### config.mk
export PLATFORM = asap7
export DESIGN_NAME = nice_gemm_issuer_flat
export DESIGN_NICKNAME = d
export VERILOG_FILES = /design/src/rtl/nice_gemm_pkg.sv /design/src/rtl/nice_gemm_issuer_if.sv /design/src/rtl/nice_gemm_issuer.sv /design/src/flat_wrapper.sv
export SDC_FILE = /design/constraint.sdc
export NUM_CORES = 1
export LEC_CHECK = 0
export BUFFER_PORTS_ARGS = -buffer_cell BUFx2_ASAP7_75t_R
export CAP_MARGIN = 5
export CORE_MARGIN = 1
export CORE_UTILIZATION = 25
export CORNER = BC
export DETAILED_ROUTE_END_ITERATION = 8
export SLEW_MARGIN = 20
export SYNTH_ARGS = -nofsm -noshare
export SYNTH_HDL_FRONTEND = slang
export SYNTH_SLANG_ARGS = --single-unit
### constraint.sdc
# times in ps, capacitances in fF
create_clock -name nice_clk -period 298 [get_ports nice_clk]
set_input_delay 59.6 -clock nice_clk [delete_from_list [all_inputs] [get_ports nice_clk]]
set_output_delay 59.6 -clock nice_clk [all_outputs]
set_load 2 [all_outputs]
### src/rtl/nice_gemm_pkg.sv
// Shared NICE GEMM encoding: instruction fields, funct7 map, FSM states and descriptor layout.
// Used by both the host-side issuer and the accelerator decode.
package nice_gemm_pkg;

    localparam logic [6:0] NICE_OPCODE   = 7'b0101011;
    localparam logic [2:0] NICE_FUNCT3   = 3'b011;

    localparam logic [6:0] CFG_ROWS      = 7'b0000001;
    localparam logic [6:0] CFG_COLS_BIAS = 7'b0000010;
    localparam logic [6:0] CFG_ADDR      = 7'b0000100;
    localparam logic [6:0] CFG_OFFS      = 7'b0001000;
    localparam logic [6:0] CFG_ACT       = 7'b0010000;
    localparam logic [6:0] CFG_QUANT     = 7'b0100000;
    localparam logic [6:0] START         = 7'b1000000;

    localparam int         NUM_CFG       = 6;
    localparam logic [2:0] START_IDX     = 3'd6;

    localparam int STAT_CFG_ERR   = 0;
    localparam int STAT_CFG_NAK   = 1;
    localparam int STAT_MULTI_ERR = 2;
    localparam int STAT_TIMEOUT   = 3;

    typedef enum logic [1:0] {
        ST_IDLE,
        ST_ISSUE,
        ST_WAIT_MC,
        ST_DONE
    } issuer_state_e;

    typedef struct packed {
        logic [31:0] rhs_rows;
        logic [31:0] lhs_rows;
        logic [31:0] rhs_cols;
        logic [31:0] bias_addr;
        logic [31:0] lhs_addr;
        logic [31:0] rhs_addr;
        logic [31:0] lhs_offset;
        logic [31:0] dst_offset;
        logic [31:0] act_min;
        logic [31:0] act_max;
        logic [31:0] dst_multi_addr;
        logic [31:0] dst_shifts_addr;
        logic [31:0] dst_addr;
    } gemm_desc_t;

    function automatic logic [31:0] build_instr(input logic [6:0] funct7);
        return {funct7, 10'b0, NICE_FUNCT3, 5'b0, NICE_OPCODE};
    endfunction

    function automatic logic [6:0] idx_funct7(input logic [2:0] idx);
        logic [6:0] f;
        case (idx)
            3'd0:    f = CFG_ROWS;
            3'd1:    f = CFG_COLS_BIAS;
            3'd2:    f = CFG_ADDR;
            3'd3:    f = CFG_OFFS;
            3'd4:    f = CFG_ACT;
            3'd5:    f = CFG_QUANT;
            default: f = START;
        endcase
        return f;
    endfunction

    // Lowest set mask bit at or above 'from'; START_IDX when none is left.
    function automatic logic [2:0] next_idx(input logic [5:0] mask, input logic [2:0] from);
        logic [2:0] r;
        r = START_IDX;
        for (int i = NUM_CFG - 1; i >= 0; i--)
            if (mask[i] && (3'(i) >= from)) r = 3'(i);
        return r;
    endfunction

    // {rs1, rs2} for a given instruction index.
    function automatic logic [63:0] operands(input gemm_desc_t d, input logic [2:0] idx);
        logic [63:0] r;
        case (idx)
            3'd0:    r = {d.rhs_rows,       d.lhs_rows};
            3'd1:    r = {d.rhs_cols,       d.bias_addr};
            3'd2:    r = {d.lhs_addr,       d.rhs_addr};
            3'd3:    r = {d.lhs_offset,     d.dst_offset};
            3'd4:    r = {d.act_min,        d.act_max};
            3'd5:    r = {d.dst_multi_addr, d.dst_shifts_addr};
            default: r = {d.dst_addr,       32'h0};
        endcase
        return r;
    endfunction

endpackage

### src/rtl/nice_gemm_issuer_if.sv
// NICE request/response channel between the issuer (master) and the GEMM accelerator (slave).
interface nice_gemm_issuer_if;
    logic        nice_req_valid;
    logic        nice_req_ready;
    logic [31:0] nice_req_instr;
    logic [31:0] nice_req_rs1;
    logic [31:0] nice_req_rs2;
    logic [31:0] nice_req_rs1_1;
    logic [31:0] nice_req_rs2_1;
    logic        nice_req_mmode;
    logic        nice_rsp_1cyc_type;
    logic        nice_rsp_1cyc_err;
    logic [31:0] nice_rsp_1cyc_dat;
    logic [31:0] nice_rsp_1cyc_dat_1;
    logic        nice_rsp_multicyc_valid;
    logic        nice_rsp_multicyc_ready;
    logic [31:0] nice_rsp_multicyc_dat;
    logic        nice_rsp_multicyc_err;

    modport master (
        output nice_req_valid, nice_req_instr, nice_req_rs1, nice_req_rs2,
               nice_req_rs1_1, nice_req_rs2_1, nice_req_mmode, nice_rsp_multicyc_ready,
        input  nice_req_ready, nice_rsp_1cyc_type, nice_rsp_1cyc_err, nice_rsp_1cyc_dat,
               nice_rsp_1cyc_dat_1, nice_rsp_multicyc_valid, nice_rsp_multicyc_dat,
               nice_rsp_multicyc_err
    );

    modport slave (
        input  nice_req_valid, nice_req_instr, nice_req_rs1, nice_req_rs2,
               nice_req_rs1_1, nice_req_rs2_1, nice_req_mmode, nice_rsp_multicyc_ready,
        output nice_req_ready, nice_rsp_1cyc_type, nice_rsp_1cyc_err, nice_rsp_1cyc_dat,
               nice_rsp_1cyc_dat_1, nice_rsp_multicyc_valid, nice_rsp_multicyc_dat,
               nice_rsp_multicyc_err
    );
endinterface

### src/rtl/nice_gemm_issuer.sv
// Issues the masked GEMM config instructions plus START over NICE, then waits for completion.
// Reports done pulse and sticky {timeout, multi_err, cfg_nak, cfg_err} status.
module nice_gemm_issuer
    import nice_gemm_pkg::*;
#(
    parameter int unsigned TIMEOUT_CYCLES = 1048576
) (
    input  logic                      nice_clk,
    input  logic                      nice_rst_n,
    input  logic                      cmd_valid,
    output logic                      cmd_ready,
    input  logic [5:0]                cmd_cfg_mask,
    input  logic [31:0]               cmd_rhs_rows,
    input  logic [31:0]               cmd_lhs_rows,
    input  logic [31:0]               cmd_rhs_cols,
    input  logic [31:0]               cmd_bias_addr,
    input  logic [31:0]               cmd_lhs_addr,
    input  logic [31:0]               cmd_rhs_addr,
    input  logic [31:0]               cmd_lhs_offset,
    input  logic [31:0]               cmd_dst_offset,
    input  logic [31:0]               cmd_act_min,
    input  logic [31:0]               cmd_act_max,
    input  logic [31:0]               cmd_dst_multi_addr,
    input  logic [31:0]               cmd_dst_shifts_addr,
    input  logic [31:0]               cmd_dst_addr,
    nice_gemm_issuer_if.master        nice,
    output logic                      busy,
    output logic                      done,
    output logic [3:0]                status
);

    // A zero timeout still needs a 1-bit counter; it simply never expires.
    localparam int unsigned     CNT_W   = (TIMEOUT_CYCLES > 0) ? $clog2(TIMEOUT_CYCLES + 1) : 1;
    localparam logic [CNT_W-1:0] CNT_MAX = CNT_W'(TIMEOUT_CYCLES);

    issuer_state_e    state_q, state_d;
    logic [2:0]       idx_q;
    logic [5:0]       mask_q;
    gemm_desc_t       desc_q, desc_in;
    logic [CNT_W-1:0] cnt_q;

    logic       accept, req_hs, mc_hs, expired;
    logic [2:0] idx_first, idx_nxt;

    assign desc_in = '{
        rhs_rows:        cmd_rhs_rows,
        lhs_rows:        cmd_lhs_rows,
        rhs_cols:        cmd_rhs_cols,
        bias_addr:       cmd_bias_addr,
        lhs_addr:        cmd_lhs_addr,
        rhs_addr:        cmd_rhs_addr,
        lhs_offset:      cmd_lhs_offset,
        dst_offset:      cmd_dst_offset,
        act_min:         cmd_act_min,
        act_max:         cmd_act_max,
        dst_multi_addr:  cmd_dst_multi_addr,
        dst_shifts_addr: cmd_dst_shifts_addr,
        dst_addr:        cmd_dst_addr
    };

    assign accept    = cmd_valid & cmd_ready;
    assign req_hs    = nice.nice_req_valid & nice.nice_req_ready;
    assign mc_hs     = nice.nice_rsp_multicyc_valid & nice.nice_rsp_multicyc_ready;
    assign expired   = (TIMEOUT_CYCLES != 0) && (cnt_q == CNT_MAX);
    assign idx_first = next_idx(cmd_cfg_mask, 3'd0);
    assign idx_nxt   = next_idx(mask_q, idx_q + 3'd1);

    assign nice.nice_req_rs1_1 = 32'h0;
    assign nice.nice_req_rs2_1 = 32'h0;
    assign nice.nice_req_mmode = 1'b0;

    logic unused_rsp;
    assign unused_rsp = ^{nice.nice_rsp_1cyc_dat, nice.nice_rsp_1cyc_dat_1[31:1],
                          nice.nice_rsp_multicyc_dat};

    always_ff @(posedge nice_clk or negedge nice_rst_n) begin
        if (!nice_rst_n) state_q <= ST_IDLE;
        else             state_q <= state_d;
    end

    always_comb begin
        state_d = state_q;
        case (state_q)
            ST_IDLE:    if (accept) state_d = ST_ISSUE;
            ST_ISSUE:   if (req_hs && idx_q == START_IDX) state_d = ST_WAIT_MC;
            ST_WAIT_MC: if (mc_hs || expired) state_d = ST_DONE;
            default:    state_d = ST_IDLE;
        endcase
    end

    always_comb begin
        cmd_ready                    = (state_q == ST_IDLE);
        nice.nice_rsp_multicyc_ready = (state_q == ST_WAIT_MC);
    end

    // Request outputs are preloaded one cycle ahead so each handshake is followed
    // directly by the next instruction.
    always_ff @(posedge nice_clk or negedge nice_rst_n) begin
        if (!nice_rst_n) begin
            idx_q               <= 3'd0;
            mask_q              <= 6'd0;
            desc_q              <= '0;
            cnt_q               <= '0;
            nice.nice_req_valid <= 1'b0;
            nice.nice_req_instr <= 32'h0;
            nice.nice_req_rs1   <= 32'h0;
            nice.nice_req_rs2   <= 32'h0;
            busy                <= 1'b0;
            done                <= 1'b0;
            status              <= 4'h0;
        end else begin
            done <= 1'b0;
            case (state_q)
                ST_IDLE: if (accept) begin
                    desc_q              <= desc_in;
                    mask_q              <= cmd_cfg_mask;
                    status              <= 4'h0;
                    busy                <= 1'b1;
                    idx_q               <= idx_first;
                    nice.nice_req_valid <= 1'b1;
                    nice.nice_req_instr <= build_instr(idx_funct7(idx_first));
                    {nice.nice_req_rs1, nice.nice_req_rs2} <= operands(desc_in, idx_first);
                end
                ST_ISSUE: if (req_hs) begin
                    if (idx_q != START_IDX) begin
                        status[STAT_CFG_ERR] <= status[STAT_CFG_ERR] | nice.nice_rsp_1cyc_err;
                        status[STAT_CFG_NAK] <= status[STAT_CFG_NAK] | ~nice.nice_rsp_1cyc_type
                                                | ~nice.nice_rsp_1cyc_dat_1[0];
                        idx_q               <= idx_nxt;
                        nice.nice_req_instr <= build_instr(idx_funct7(idx_nxt));
                        {nice.nice_req_rs1, nice.nice_req_rs2} <= operands(desc_q, idx_nxt);
                    end else begin
                        nice.nice_req_valid <= 1'b0;
                        nice.nice_req_instr <= 32'h0;
                        nice.nice_req_rs1   <= 32'h0;
                        nice.nice_req_rs2   <= 32'h0;
                        cnt_q               <= '0;
                    end
                end
                ST_WAIT_MC: begin
                    // Completion handshake takes priority over a same-cycle expiry.
                    if (mc_hs) begin
                        status[STAT_MULTI_ERR] <= nice.nice_rsp_multicyc_err;
                        done                   <= 1'b1;
                        busy                   <= 1'b0;
                    end else if (expired) begin
                        status[STAT_TIMEOUT] <= 1'b1;
                        done                 <= 1'b1;
                        busy                 <= 1'b0;
                    end else if (cnt_q != CNT_MAX) begin
                        cnt_q <= cnt_q + 1'b1;
                    end
                end
                default: ;
            endcase
        end
    end

endmodule
### src/flat_wrapper.sv
// flat-port wrapper written by rule: the top's interface ports become plain ports
module nice_gemm_issuer_flat import nice_gemm_pkg::*;
#(
    parameter int unsigned TIMEOUT_CYCLES = 1048576
)
  (nice_clk, nice_rst_n, cmd_valid, cmd_ready, cmd_cfg_mask, cmd_rhs_rows, cmd_lhs_rows, cmd_rhs_cols, cmd_bias_addr, cmd_lhs_addr, cmd_rhs_addr, cmd_lhs_offset, cmd_dst_offset, cmd_act_min, cmd_act_max, cmd_dst_multi_addr, cmd_dst_shifts_addr, cmd_dst_addr, busy, done, status, nice_nice_req_valid, nice_nice_req_instr, nice_nice_req_rs1, nice_nice_req_rs2, nice_nice_req_rs1_1, nice_nice_req_rs2_1, nice_nice_req_mmode, nice_nice_rsp_multicyc_ready, nice_nice_req_ready, nice_nice_rsp_1cyc_type, nice_nice_rsp_1cyc_err, nice_nice_rsp_1cyc_dat, nice_nice_rsp_1cyc_dat_1, nice_nice_rsp_multicyc_valid, nice_nice_rsp_multicyc_dat, nice_nice_rsp_multicyc_err);
  nice_gemm_issuer_if nice_i ();
  input  logic nice_clk;
  input  logic nice_rst_n;
  input  logic cmd_valid;
  output logic cmd_ready;
  input  logic [5:0] cmd_cfg_mask;
  input  logic [31:0] cmd_rhs_rows;
  input  logic [31:0] cmd_lhs_rows;
  input  logic [31:0] cmd_rhs_cols;
  input  logic [31:0] cmd_bias_addr;
  input  logic [31:0] cmd_lhs_addr;
  input  logic [31:0] cmd_rhs_addr;
  input  logic [31:0] cmd_lhs_offset;
  input  logic [31:0] cmd_dst_offset;
  input  logic [31:0] cmd_act_min;
  input  logic [31:0] cmd_act_max;
  input  logic [31:0] cmd_dst_multi_addr;
  input  logic [31:0] cmd_dst_shifts_addr;
  input  logic [31:0] cmd_dst_addr;
  output logic busy;
  output logic done;
  output logic [3:0] status;
  output wire logic [$bits(nice_i.nice_req_valid)-1:0] nice_nice_req_valid;
  output wire logic [$bits(nice_i.nice_req_instr)-1:0] nice_nice_req_instr;
  output wire logic [$bits(nice_i.nice_req_rs1)-1:0] nice_nice_req_rs1;
  output wire logic [$bits(nice_i.nice_req_rs2)-1:0] nice_nice_req_rs2;
  output wire logic [$bits(nice_i.nice_req_rs1_1)-1:0] nice_nice_req_rs1_1;
  output wire logic [$bits(nice_i.nice_req_rs2_1)-1:0] nice_nice_req_rs2_1;
  output wire logic [$bits(nice_i.nice_req_mmode)-1:0] nice_nice_req_mmode;
  output wire logic [$bits(nice_i.nice_rsp_multicyc_ready)-1:0] nice_nice_rsp_multicyc_ready;
  input wire logic [$bits(nice_i.nice_req_ready)-1:0] nice_nice_req_ready;
  input wire logic [$bits(nice_i.nice_rsp_1cyc_type)-1:0] nice_nice_rsp_1cyc_type;
  input wire logic [$bits(nice_i.nice_rsp_1cyc_err)-1:0] nice_nice_rsp_1cyc_err;
  input wire logic [$bits(nice_i.nice_rsp_1cyc_dat)-1:0] nice_nice_rsp_1cyc_dat;
  input wire logic [$bits(nice_i.nice_rsp_1cyc_dat_1)-1:0] nice_nice_rsp_1cyc_dat_1;
  input wire logic [$bits(nice_i.nice_rsp_multicyc_valid)-1:0] nice_nice_rsp_multicyc_valid;
  input wire logic [$bits(nice_i.nice_rsp_multicyc_dat)-1:0] nice_nice_rsp_multicyc_dat;
  input wire logic [$bits(nice_i.nice_rsp_multicyc_err)-1:0] nice_nice_rsp_multicyc_err;
  assign nice_nice_req_valid = nice_i.nice_req_valid;
  assign nice_nice_req_instr = nice_i.nice_req_instr;
  assign nice_nice_req_rs1 = nice_i.nice_req_rs1;
  assign nice_nice_req_rs2 = nice_i.nice_req_rs2;
  assign nice_nice_req_rs1_1 = nice_i.nice_req_rs1_1;
  assign nice_nice_req_rs2_1 = nice_i.nice_req_rs2_1;
  assign nice_nice_req_mmode = nice_i.nice_req_mmode;
  assign nice_nice_rsp_multicyc_ready = nice_i.nice_rsp_multicyc_ready;
  assign nice_i.nice_req_ready = nice_nice_req_ready;
  assign nice_i.nice_rsp_1cyc_type = nice_nice_rsp_1cyc_type;
  assign nice_i.nice_rsp_1cyc_err = nice_nice_rsp_1cyc_err;
  assign nice_i.nice_rsp_1cyc_dat = nice_nice_rsp_1cyc_dat;
  assign nice_i.nice_rsp_1cyc_dat_1 = nice_nice_rsp_1cyc_dat_1;
  assign nice_i.nice_rsp_multicyc_valid = nice_nice_rsp_multicyc_valid;
  assign nice_i.nice_rsp_multicyc_dat = nice_nice_rsp_multicyc_dat;
  assign nice_i.nice_rsp_multicyc_err = nice_nice_rsp_multicyc_err;
  nice_gemm_issuer #(.TIMEOUT_CYCLES(TIMEOUT_CYCLES)) u_core (.nice_clk(nice_clk), .nice_rst_n(nice_rst_n), .cmd_valid(cmd_valid), .cmd_ready(cmd_ready), .cmd_cfg_mask(cmd_cfg_mask), .cmd_rhs_rows(cmd_rhs_rows), .cmd_lhs_rows(cmd_lhs_rows), .cmd_rhs_cols(cmd_rhs_cols), .cmd_bias_addr(cmd_bias_addr), .cmd_lhs_addr(cmd_lhs_addr), .cmd_rhs_addr(cmd_rhs_addr), .cmd_lhs_offset(cmd_lhs_offset), .cmd_dst_offset(cmd_dst_offset), .cmd_act_min(cmd_act_min), .cmd_act_max(cmd_act_max), .cmd_dst_multi_addr(cmd_dst_multi_addr), .cmd_dst_shifts_addr(cmd_dst_shifts_addr), .cmd_dst_addr(cmd_dst_addr), .nice(nice_i), .busy(busy), .done(done), .status(status));
endmodule
==> out/results.ini, run 1 <==
[outcome]
status=finished, violations left
violations=setup timing

[power_and_ir_drop]
combPwrFrac=0.554
p_int_uw=10600
power.leakage_uw=0.278
peakVddDrop_uv=8790
power.density_nw_per_um2=29700
switching_share=0.373
clkPwrFrac=0.129
power_switching_uw=6330
seq_power_share=0.317
finalPower_uw=16900

[hold_path]
min_path_cells=3
worstHoldEndpoint=u_core.desc_q[388]$_DFFE_PN0P_
worstHoldStart=cmd_rhs_rows[4]
hold_class=in2reg

[setup_path]
crit_fanout=9
r2r_cells=10
critical_path.top_delay_family=compound AO/OA/AOI/OAI gates
worstPathCellList=BUFx3, NOR2x1, AO32x1, OR3x4, BUFx6f, BUFx16f, OR4x1, OA211x2, OA211x2, OAI21x1
worst_path_largest_cell_delay_ps=52
r2r_end=u_core.nice.nice_req_rs1[20]$_DFFE_PN0P_
cp_common_cell=OA211x2
path_class=reg2reg
setup.worst_path.start_class=flip-flop
cpMaxStageDelayCell=DFFASRHQNx1
crit_buf_inv=3
worstPathRequired_ps=362
crit_arrival_ps=365
reg2reg_from=u_core.idx_q[0]$_DFFE_PN0P_
end_kind=flip-flop
reg2reg_slack_ps=-3

[place]
detailed_place_hpwl_um=10400
dp_worst_setup_slack_ps=-6.56
routabilityCongestion=0.585
io_buffers=516
dp_cells=4194

[synth]
ys_ff_latch=527
synthArstFlopShare=1.00
seq_area_frac_synth=0.475
synth.area.top_cells=DFFASRHQNx1, AO21x1, NOR2x1
syn_avg_cell_area_um2=0.147
yosysWarnings=1
netlist_area_um2=421
yosys.cell_types.count=40
syn_inst=2858
yosys.area.top_type=DFFASRHQNx1
synth_ff_type=DFFASRHQNx1
synth_top_area_share=0.475

[cts]
cts_root_buffer=BUFx8
h-tree-depth=1
numCtsBuffers=30
path_clk_slew_ps=16
cts_tree=done
cts_buffer_depth=3
cts.sinks=527
clk_latency_ps=86

[sta]
finClkSkew_ps=14.2
rsz0062_at_grt=true
hold_slack_ps=6.46
fmax_mhz=3320
slew_headroom=0.405
fin_crit_ps=301
tightestPinTransition_ps=191
fin_ws_ps=-3.01
timing.final.crit_share=1.01
hold_viol=0
maxSlewViolCount=0
setup_violations=4

[detailed_routing]
routed_wl_um=15300
wl_per_cell_um=2.98
drt_iter0_drc=931
drt_first_pass_iters=6
route.vias.total=38259
vias_per_cell=7.45
ant_nets=0
drcViolationCount=0

[grt]
grt_overflow=0
grt_pass1_vias=33949
grt_max_degree=74
grt.total_usage=0.0943
grt_pass1_wl_um=21400

[floorplan]
num_io_pins=696
die_area_um2=1850
initial_core_util=0.252
die_h_um=43.0
die_w_um=43.0
rows=151
coreArea_um2=1670

[final_layout]
utilization=0.341
layout_commonest_cell=BUFx2
final_net_count=5266
drive_gt1_frac=0.442
multiInputGateArea_um2=190
stdcell_count=5138
antennaDiodeCount=0
final_cell_mix=BUFx2, AO21x1, DFFASRHQNx1, TIEHIx1, NOR2x1
areaGrowthSynthToFinish_pct=35.5
nFillCells=7628
seq_area_um2=200

[run]
drv_cap=0

Yosys cell counts (9+ instances only):
cell,n
OA222x2,32
AO21x1,540
AND3x1,48
AO222x2,44
AOI21x1,13
DFFASRHQNx1,527
AOI211x1,32
OR4x1,51
OAI21x1,80
OA211x2,111
NAND2x1,50
OA22x2,32
AO22x1,65
OR3x1,69
BUFx2,322
AO221x1,43
OR2x2,42
OA21x2,138
BUFx6f,9
NOR2x1,391
INVx1,132
AND2x2,48
cell type report:
class	count	share of cell area
sequential	527	0.350
inverter	133	0.0103
clock buffer	46	0.0216
tie	611	0.0469
clock inverter	6	0.000946
tap	378	0.0193
timing repair buffer	1579	0.217
multi-input combinational	1858	0.333
tightest hold or removal path, delay by kind of cell:
family,cells,cell delay [ps]
compound gates,1,14
buf+inv,2,25
state kept, by name, indices dropped and copies added (netlist names):
signal                      flops
u_core.nice.nice_req_rs1       32
u_core.cnt_q                   21
u_core.state_q                  2
u_core.nice.nice_req_instr      8
u_core.mask_q                   6
u_core.desc_q                 416
u_core.nice.nice_req_valid      1
u_core.idx_q                    3
u_core.nice.nice_req_rs2       32
u_core.done                     1
u_core.busy                     1
u_core.status                   4
power by group through the flow:
stage	logic [uW]	clock network [uW]	registers, uW
4_1_cts	9190	2210	5360
3_5_place_dp	8420	0	5430
3_3_place_gp	8390	0	5420
6_report	9390	2180	5370
5_1_grt	9770	2270	5430
2_1_floorplan	6770	0	5320
routing by layer:
| metal | up-vias | routed length [um] | GRT usage |
|---|---|---|---|
| M1 | 13228 | - | - |
| M2 | 21339 | 5540 | 0.227 |
| M3 | 3220 | 7120 | 0.187 |
| M4 | 464 | 2040 | 0.0259 |
| M5 | 8 | 603 | 0.0223 |
| M6 | 0 | 5 | 0.0000998 |
| M7 | - | 0 | 0.0000298 |
what timing repair did:
action | in CTS | in global routing
hold endpoints to repair | 470 | 4
endpoints found under the setup margin | 65 | 60
hold buffers | 854 | 4
gates resized for setup | 19 | 11
cloned | 5 | 4
setup buffers | 17 | 12
pin swaps | 31 | 37
worst max-delay path by stage:
stage                                           start                                       end  slack, ps  cells past startpoint
after floorplan           u_core.idx_q[1]$_DFFE_PN0P_   u_core.nice.nice_req_rs1[0]$_DFFE_PN0P_         39                     10
after detailed placement  u_core.idx_q[0]$_DFFE_PN0P_   u_core.nice.nice_req_rs1[8]$_DFFE_PN0P_         -7                      8
after global routing      u_core.idx_q[1]$_DFFE_PN0P_  u_core.nice.nice_req_rs1[27]$_DFFE_PN0P_         -8                      9
after CTS                 u_core.idx_q[0]$_DFFE_PN0P_  u_core.nice.nice_req_rs1[13]$_DFFE_PN0P_         -8                     10
after global placement    u_core.idx_q[0]$_DFFE_PN0P_   u_core.nice.nice_req_rs1[8]$_DFFE_PN0P_         -7                      8
final                     u_core.idx_q[0]$_DFFE_PN0P_  u_core.nice.nice_req_rs1[20]$_DFFE_PN0P_         -3                     10
cell families after synthesis:
| family | after synthesis | synth area share |
|---|---|---|
| flops | 527 | 0.475 |
| other cells | 2 | 0.000208 |
| buf+inv | 471 | 0.0743 |
| xor+xnor | 5 | 0.00191 |
| simple gates | 713 | 0.151 |
| compound gates | 1140 | 0.297 |
metrics by stage:
stage,setup TNS [ps],instance area (um2)
3_5_place_dp,-67.1,490
3_3_place_gp,-68.8,490
2_1_floorplan,0,447
5_1_grt,-93.6,570
6_report,-7.90,570
4_1_cts,-86.7,568
Power figures use the tool's default switching activity.
==> inputs of run 2 (changes only) <==
CORE_UTILIZATION = 40   (was 25)
==> run 2 against run 1 <==
  * The run now ends clean
  * Register-to-register slack gained 11 ps
  * Power down 5.5%
  * Maximum frequency up 3.8%
  * Hold slack got worse by 1.9 ps
  * Global-route usage grew 3.7 points
  * Sequential cell count did not move
  * Critical path depth stayed put
  * Routed wire length down 11%
  * Count of clock-buffer cells in the layout is the same
  * Critical path type unchanged
  * Largest cell class unchanged
==> out/results.ini, run 2 (synthesis gave the netlist of run 1 again) <==
[cts]
cts_buffer_depth=3  ; unchanged
cts.sinks=527  ; unchanged
numCtsBuffers=30  ; unchanged
cts_root_buffer=BUFx8
h-tree-depth=1  ; unchanged
clk_latency_ps=83  ; -4 ps
cts_tree=done
path_clk_slew_ps=20  ; +4 ps

[final_layout]
seq_area_um2=200  ; unchanged
largest-register=u_core.desc_q
final_cell_mix=BUFx2, AO21x1, DFFASRHQNx1, TIEHIx1, NOR2x1
nFillCells=5437  ; -29%
multiInputGateArea_um2=190  ; -0.11%
antennaDiodeCount=0  ; unchanged
top_regs=u_core.desc_q: 416 flops, u_core.nice.nice_req_rs1: 32 flops, u_core.nice.nice_req_rs2: 32 flops
drive_gt1_frac=0.400  ; -0.0414
final_net_count=4945  ; -6.1%
layout_commonest_cell=BUFx2
areaGrowthSynthToFinish_pct=28.7
largest_reg_flops=416  ; unchanged
utilization=0.520  ; +0.179

[power_and_ir_drop]
peakVddDrop_uv=10200  ; +16%
power.leakage_uw=0.259  ; -7.0%
power.density_nw_per_um2=29600  ; -0.53%

[detailed_routing]
drcViolationCount=0  ; unchanged
routed_wl_um=13600  ; -11%
vias_per_cell=7.61  ; +2.2%
route.vias.total=36063  ; -5.7%
drt_iter0_drc=1001  ; +7.5%
ant_nets=0  ; unchanged
drt_first_pass_iters=4  ; -2
wl_per_cell_um=2.86  ; -4.0%

[place]
io_buffers=516  ; unchanged
detailed_place_hpwl_um=9170  ; -12%
routabilityCongestion=0.564  ; -3.6%

[setup_path]
path_class=reg2reg
setup.worst_path.start_class=flip-flop
end_kind=flip-flop
crit_arrival_ps=352  ; -13 ps
reg2reg_slack_ps=8  ; +11 ps
crit_fanout=14  ; +5
worstPathRequired_ps=360  ; -2 ps

[run]
drv_cap=0  ; unchanged

[sta]
maxSlewViolCount=0  ; unchanged
setup_violations=0  ; -4
rsz0062_at_grt=false
fin_crit_ps=290  ; -11.1 ps
fmax_mhz=3450  ; +3.8%
finalSetupTns_ps=0  ; +7.90 ps
hold_viol=0  ; unchanged
finClkSkew_ps=12.6  ; -1.63 ps
slew_headroom=0.380  ; -0.0242
tightestPinTransition_ps=198  ; +7.73 ps
timing.final.crit_share=0.973  ; -0.0373

[grt]
grt_overflow=0  ; unchanged
grt_pass1_vias=31968  ; -5.8%
grt_pass1_wl_um=19400  ; -9.5%
grt.total_usage=0.132  ; +0.0372
grt_max_degree=70  ; -5.4%

[floorplan]
die_h_um=34.4  ; -20%
num_io_pins=696  ; unchanged
initial_core_util=0.404  ; +0.152
die_w_um=34.4  ; -20%
coreArea_um2=1040  ; -38%
die_area_um2=1190  ; -36%
rows=119  ; -21%

[hold_path]
hold_class=in2reg

[outcome]
status=finished clean

run 2: changes by cell type in the layout (fill, tap and decap cells not counted), sizes merged:
cell / previous run / this run
BUF: 1625 / 1304
CKINVDC: 0 / 1
run 2: area by class of cell:
| cell class | count | area share |
|---|---|---|
| Tap cell | 298 | 0.0160 |
| Inverter | 133 | 0.0108 |
| Multi-Input combinational cell | 1858 | 0.351 |
| Timing Repair Buffer | 1258 | 0.181 |
| Clock buffer | 46 | 0.0224 |
| Sequential cell | 527 | 0.369 |
| Tie cell | 611 | 0.0493 |
| Clock inverter | 7 | 0.00151 |
run 2: where the power goes:
| group | total [uW] | internal (uW) | switching, uW |
|---|---|---|---|
| Sequential | 5360 | 4480 | 874 |
| Clock | 2150 | 1160 | 994 |
| Combinational | 8500 | 4390 | 4120 |
| Total | 16000 | 10000 | 5980 |
run 2: worst paths after layout:
path | from | to | depth (start not counted)
worst max-delay path | u_core.idx_q[1]$_DFFE_PN0P_ | u_core.nice.nice_req_rs1[14]$_DFFE_PN0P_ | 10
worst min-delay path | cmd_lhs_offset[3] | u_core.desc_q[195]$_DFFE_PN0P_ | 3
worst max register to register | u_core.idx_q[1]$_DFFE_PN0P_ | u_core.nice.nice_req_rs1[14]$_DFFE_PN0P_ | 10
worst min register to register | u_core.nice.nice_req_instr[28]$_DFFE_PN0P_ | u_core.nice.nice_req_instr[28]$_DFFE_PN0P_ | 1
max in group asynchronous | nice_rst_n | u_core.desc_q[6]$_DFFE_PN0P_ | 4
min in group asynchronous | nice_rst_n | u_core.desc_q[283]$_DFFE_PN0P_ | 3
run 2: metal layers:
layer  wire, um  share of wire  track usage
M2         4780           0.35        0.312
M3         6470           0.48        0.267
M4         1760           0.13       0.0354
M5          539          0.040       0.0311
M6            7        0.00052            0
M7            0              0            0
run 2: worst max-delay path, stage by stage (launching register included):
cell	delay [ps]
DFFASRHQNx1	46
BUFx6f	20
OR2x6	22
AO22x1	25
OR3x2	33
BUFx6f	17
BUFx6f	16
OR4x1	27
OA211x2	25
OA211x2	27
OAI21x1	10
run 2: through the flow:
stage / cells / hold slack (ps) / area [um2] / worst slack, ps / power [uW]
after detailed placement: 4081 / 38.2 / 485 / 12.1 / 13700
after global placement: 4081 / 38.1 / 485 / 15.4 / 13600
after floorplan: 3467 / 36.9 / 447 / 39.5 / 12100
after global routing: 4738 / 0.00955 / 542 / 0.144 / 16500
after CTS: 4718 / 0.00940 / 540 / 4.84 / 16000
final: 4738 / 4.55 / 542 / 8.11 / 16000
run 2: timing repair:
item | 4_1_cts | 5_1_grt
hold endpoints to repair | 453 | 17
gates resized for setup | 0 | 2
hold buffers | 584 | 17
setup buffers | 0 | 3
endpoints found under the setup margin | 0 | 2
==> inputs of run 3 (changes only) <==
SETUP_SLACK_MARGIN = 15.0   (was not set)
==> run 3 against run 2 <==
  * Count of clock-buffer cells in the layout unchanged
  * Sequential share of layout area down 0.11 points
  * Largest power group unchanged
  * Highest routed layer unchanged
  * Clock skew barely moved
  * Cell count increased by 0.25%
  * Maximum frequency grew 3.4%
  * Core utilization increased by 0.16 points
==> out/results.ini, run 3 (synthesis gave the netlist of run 1 again) <==
[floorplan]
num_io_pins=696  ; unchanged
die_w_um=34.4  ; unchanged
coreArea_um2=1040  ; unchanged
rows=119  ; unchanged
die_area_um2=1190  ; unchanged
initial_core_util=0.404  ; unchanged
die_h_um=34.4  ; unchanged

[sta]
hold_viol=0  ; unchanged
maxSlewViolCount=0  ; unchanged
slew_headroom=0.441  ; +0.0610
finalSetupTns_ps=0  ; unchanged
rsz0062_at_grt=true
fmax_mhz=3570  ; +3.4%
setup_violations=0  ; unchanged
fin_crit_ps=280  ; -9.63 ps
finClkSkew_ps=12.6  ; +0.00200 ps
fin_ws_ps=17.7  ; +9.63 ps
timing.final.crit_share=0.940  ; -0.0323
hold_slack_ps=5.18  ; +0.629 ps
tightestPinTransition_ps=179  ; -19.5 ps

[hold_path]
worstHoldEndpoint=u_core.desc_q[29]$_DFFE_PN0P_
worstHoldStart=cmd_dst_addr[29]
hold_class=in2reg
min_path_cells=3  ; unchanged

[power_and_ir_drop]
combPwrFrac=0.534  ; +0.003
switching_share=0.372  ; -0.00137
clkPwrFrac=0.133  ; -0.002
power.leakage_uw=0.260  ; +0.66%
power.density_nw_per_um2=29700  ; +0.44%
peakVddDrop_uv=10200  ; +0.11%
seq_power_share=0.332  ; -0.002
power_switching_uw=6010  ; +0.38%
p_int_uw=10100  ; +0.97%

[run]
drv_cap=0  ; unchanged

[cts]
h-tree-depth=1  ; unchanged
cts_tree=done
clk_latency_ps=83  ; about the same
cts.sinks=527  ; unchanged
path_clk_slew_ps=14  ; -6 ps
cts_buffer_depth=3  ; unchanged
cts_root_buffer=BUFx8
numCtsBuffers=30  ; unchanged

[detailed_routing]
drt_first_pass_iters=4  ; unchanged
drcViolationCount=0  ; unchanged
drt_iter0_drc=1044  ; +4.3%
route.vias.total=36170  ; +0.30%
ant_nets=0  ; unchanged
m2Wirelength_um=4790  ; +0.31%
highest_layer=M6
wl_m4_um=1740  ; -0.74%
vias_per_cell=7.61  ; about the same
dr_wl_m3_um=6470  ; about the same
wl_per_cell_um=2.85  ; -0.25%
routed_wl_um=13600  ; about the same

[setup_path]
r2r_end=u_core.nice.nice_req_rs1[14]$_DFFE_PN0P_
crit_arrival_ps=343  ; -9 ps
reg2reg_slack_ps=18  ; +10 ps
setup.worst_path.start_class=flip-flop
worstPathRequired_ps=361  ; about the same
crit_fanout=14  ; unchanged
r2r_cells=10  ; unchanged
reg2reg_from=u_core.idx_q[1]$_DFFE_PN0P_
path_class=reg2reg
end_kind=flip-flop

[grt]
grt_overflow=0  ; unchanged
grt_max_degree=70  ; unchanged
grt.total_usage=0.132  ; about the same
grt_pass1_vias=32000  ; +0.10%
grt_pass1_wl_um=19400  ; about the same

[final_layout]
final_cell_mix=BUFx2, AO21x1, DFFASRHQNx1, TIEHIx1, NOR2x1
seq_area_um2=200  ; unchanged
nFillCells=5443  ; +0.11%
layout_commonest_cell=BUFx2
multiInputGateArea_um2=190  ; about the same
antennaDiodeCount=0  ; unchanged
largest_reg_flops=416  ; unchanged
final_net_count=4957  ; +0.24%
drive_gt1_frac=0.403  ; +0.00251
areaGrowthSynthToFinish_pct=29.1
top_regs=u_core.desc_q: 416 flops, u_core.nice.nice_req_rs1: 32 flops, u_core.nice.nice_req_rs2: 32 flops
largest-register=u_core.desc_q

[place]
io_buffers=516  ; unchanged
detailed_place_hpwl_um=9170  ; unchanged
dp_worst_setup_slack_ps=12.1  ; unchanged
routabilityCongestion=0.564  ; unchanged

[outcome]
status=finished clean

## run 3: changes by cell type in the layout (fill, tap and decap cells not counted)
cell     change
BUFx3        +9
AND3x2       +1
BUFx4f       +1
AO221x1      -1
AO221x2      +1
AND3x1       -1
BUFx6f       -2
AO22x2       +1
BUFx10       +1
INVx1        -1
BUFx12f      +3
INVx2        +1
AO22x1       -1
## run 3: worst max path at each step
stage / start / to / slack (ps) / cells after the start
after global placement: u_core.idx_q[1]$_DFFE_PN0P_ / u_core.nice.nice_req_rs1[15]$_DFFE_PN0P_ / 15 / 10
after floorplan: u_core.idx_q[1]$_DFFE_PN0P_ / u_core.nice.nice_req_rs1[0]$_DFFE_PN0P_ / 39 / 10
final: u_core.idx_q[1]$_DFFE_PN0P_ / u_core.nice.nice_req_rs1[14]$_DFFE_PN0P_ / 18 / 10
after global routing: u_core.idx_q[1]$_DFFE_PN0P_ / u_core.nice.nice_req_rs1[9]$_DFFE_PN0P_ / 11 / 10
after detailed placement: u_core.idx_q[1]$_DFFE_PN0P_ / u_core.nice.nice_req_rs1[26]$_DFFE_PN0P_ / 12 / 9
after CTS: u_core.idx_q[1]$_DFFE_PN0P_ / u_core.nice.nice_req_rs1[20]$_DFFE_PN0P_ / 14 / 10
## run 3: stage by stage
step	utilization	instance area, um2	std cells	power [uW]
final	0.522	543	4750	16100
after global routing	0.522	543	4750	16600
after CTS	0.519	541	4723	16000
after detailed placement	0.465	485	4081	13700
after global placement	0.465	485	4081	13600
after floorplan	-	447	3467	12100
## run 3: repair_timing
action	4_1_cts	5_1_grt
hold buffers	584	17
pin swaps	3	7
gates resized for setup	8	8
gates cloned	0	0
endpoints found under the setup margin	54	55
setup buffers	5	10
endpoints found under the hold margin	453	17
## run 3: power groups by stage
stage / Clock [uW] / Sequential, uW / Combinational, uW
2_1_floorplan: 0 / 5320 / 6770
3_3_place_gp: 0 / 5410 / 8220
3_5_place_dp: 0 / 5410 / 8260
4_1_cts: 2170 / 5360 / 8490
5_1_grt: 2240 / 5430 / 8940
6_report: 2150 / 5360 / 8620
## run 3: routing by layer
metal	vias up	global-route usage
M7	-	0
M1	12611	-
M2	20168	0.312
M5	2	0.0311
M3	2938	0.267
M4	451	0.0354
M6	0	0
## run 3: cell type report
class	instances	area share
tie cells	611	0.0492
inverters	133	0.0108
clock buffers	46	0.0223
multi-input cells	1858	0.350
clock inverters	7	0.00150
well taps	298	0.0160
flip-flops and latches	527	0.368
repair buffers	1270	0.183
## run 3: critical path, stage by stage, from the launching register on
cell,delay (ps)
DFFASRHQNx1,46
BUFx6f,19
AND3x2,17
AO32x1,24
OR3x2,31
BUFx6f,19
BUFx12f,14
OR4x1,27
OA211x2,25
OA211x2,27
OAI21x1,10
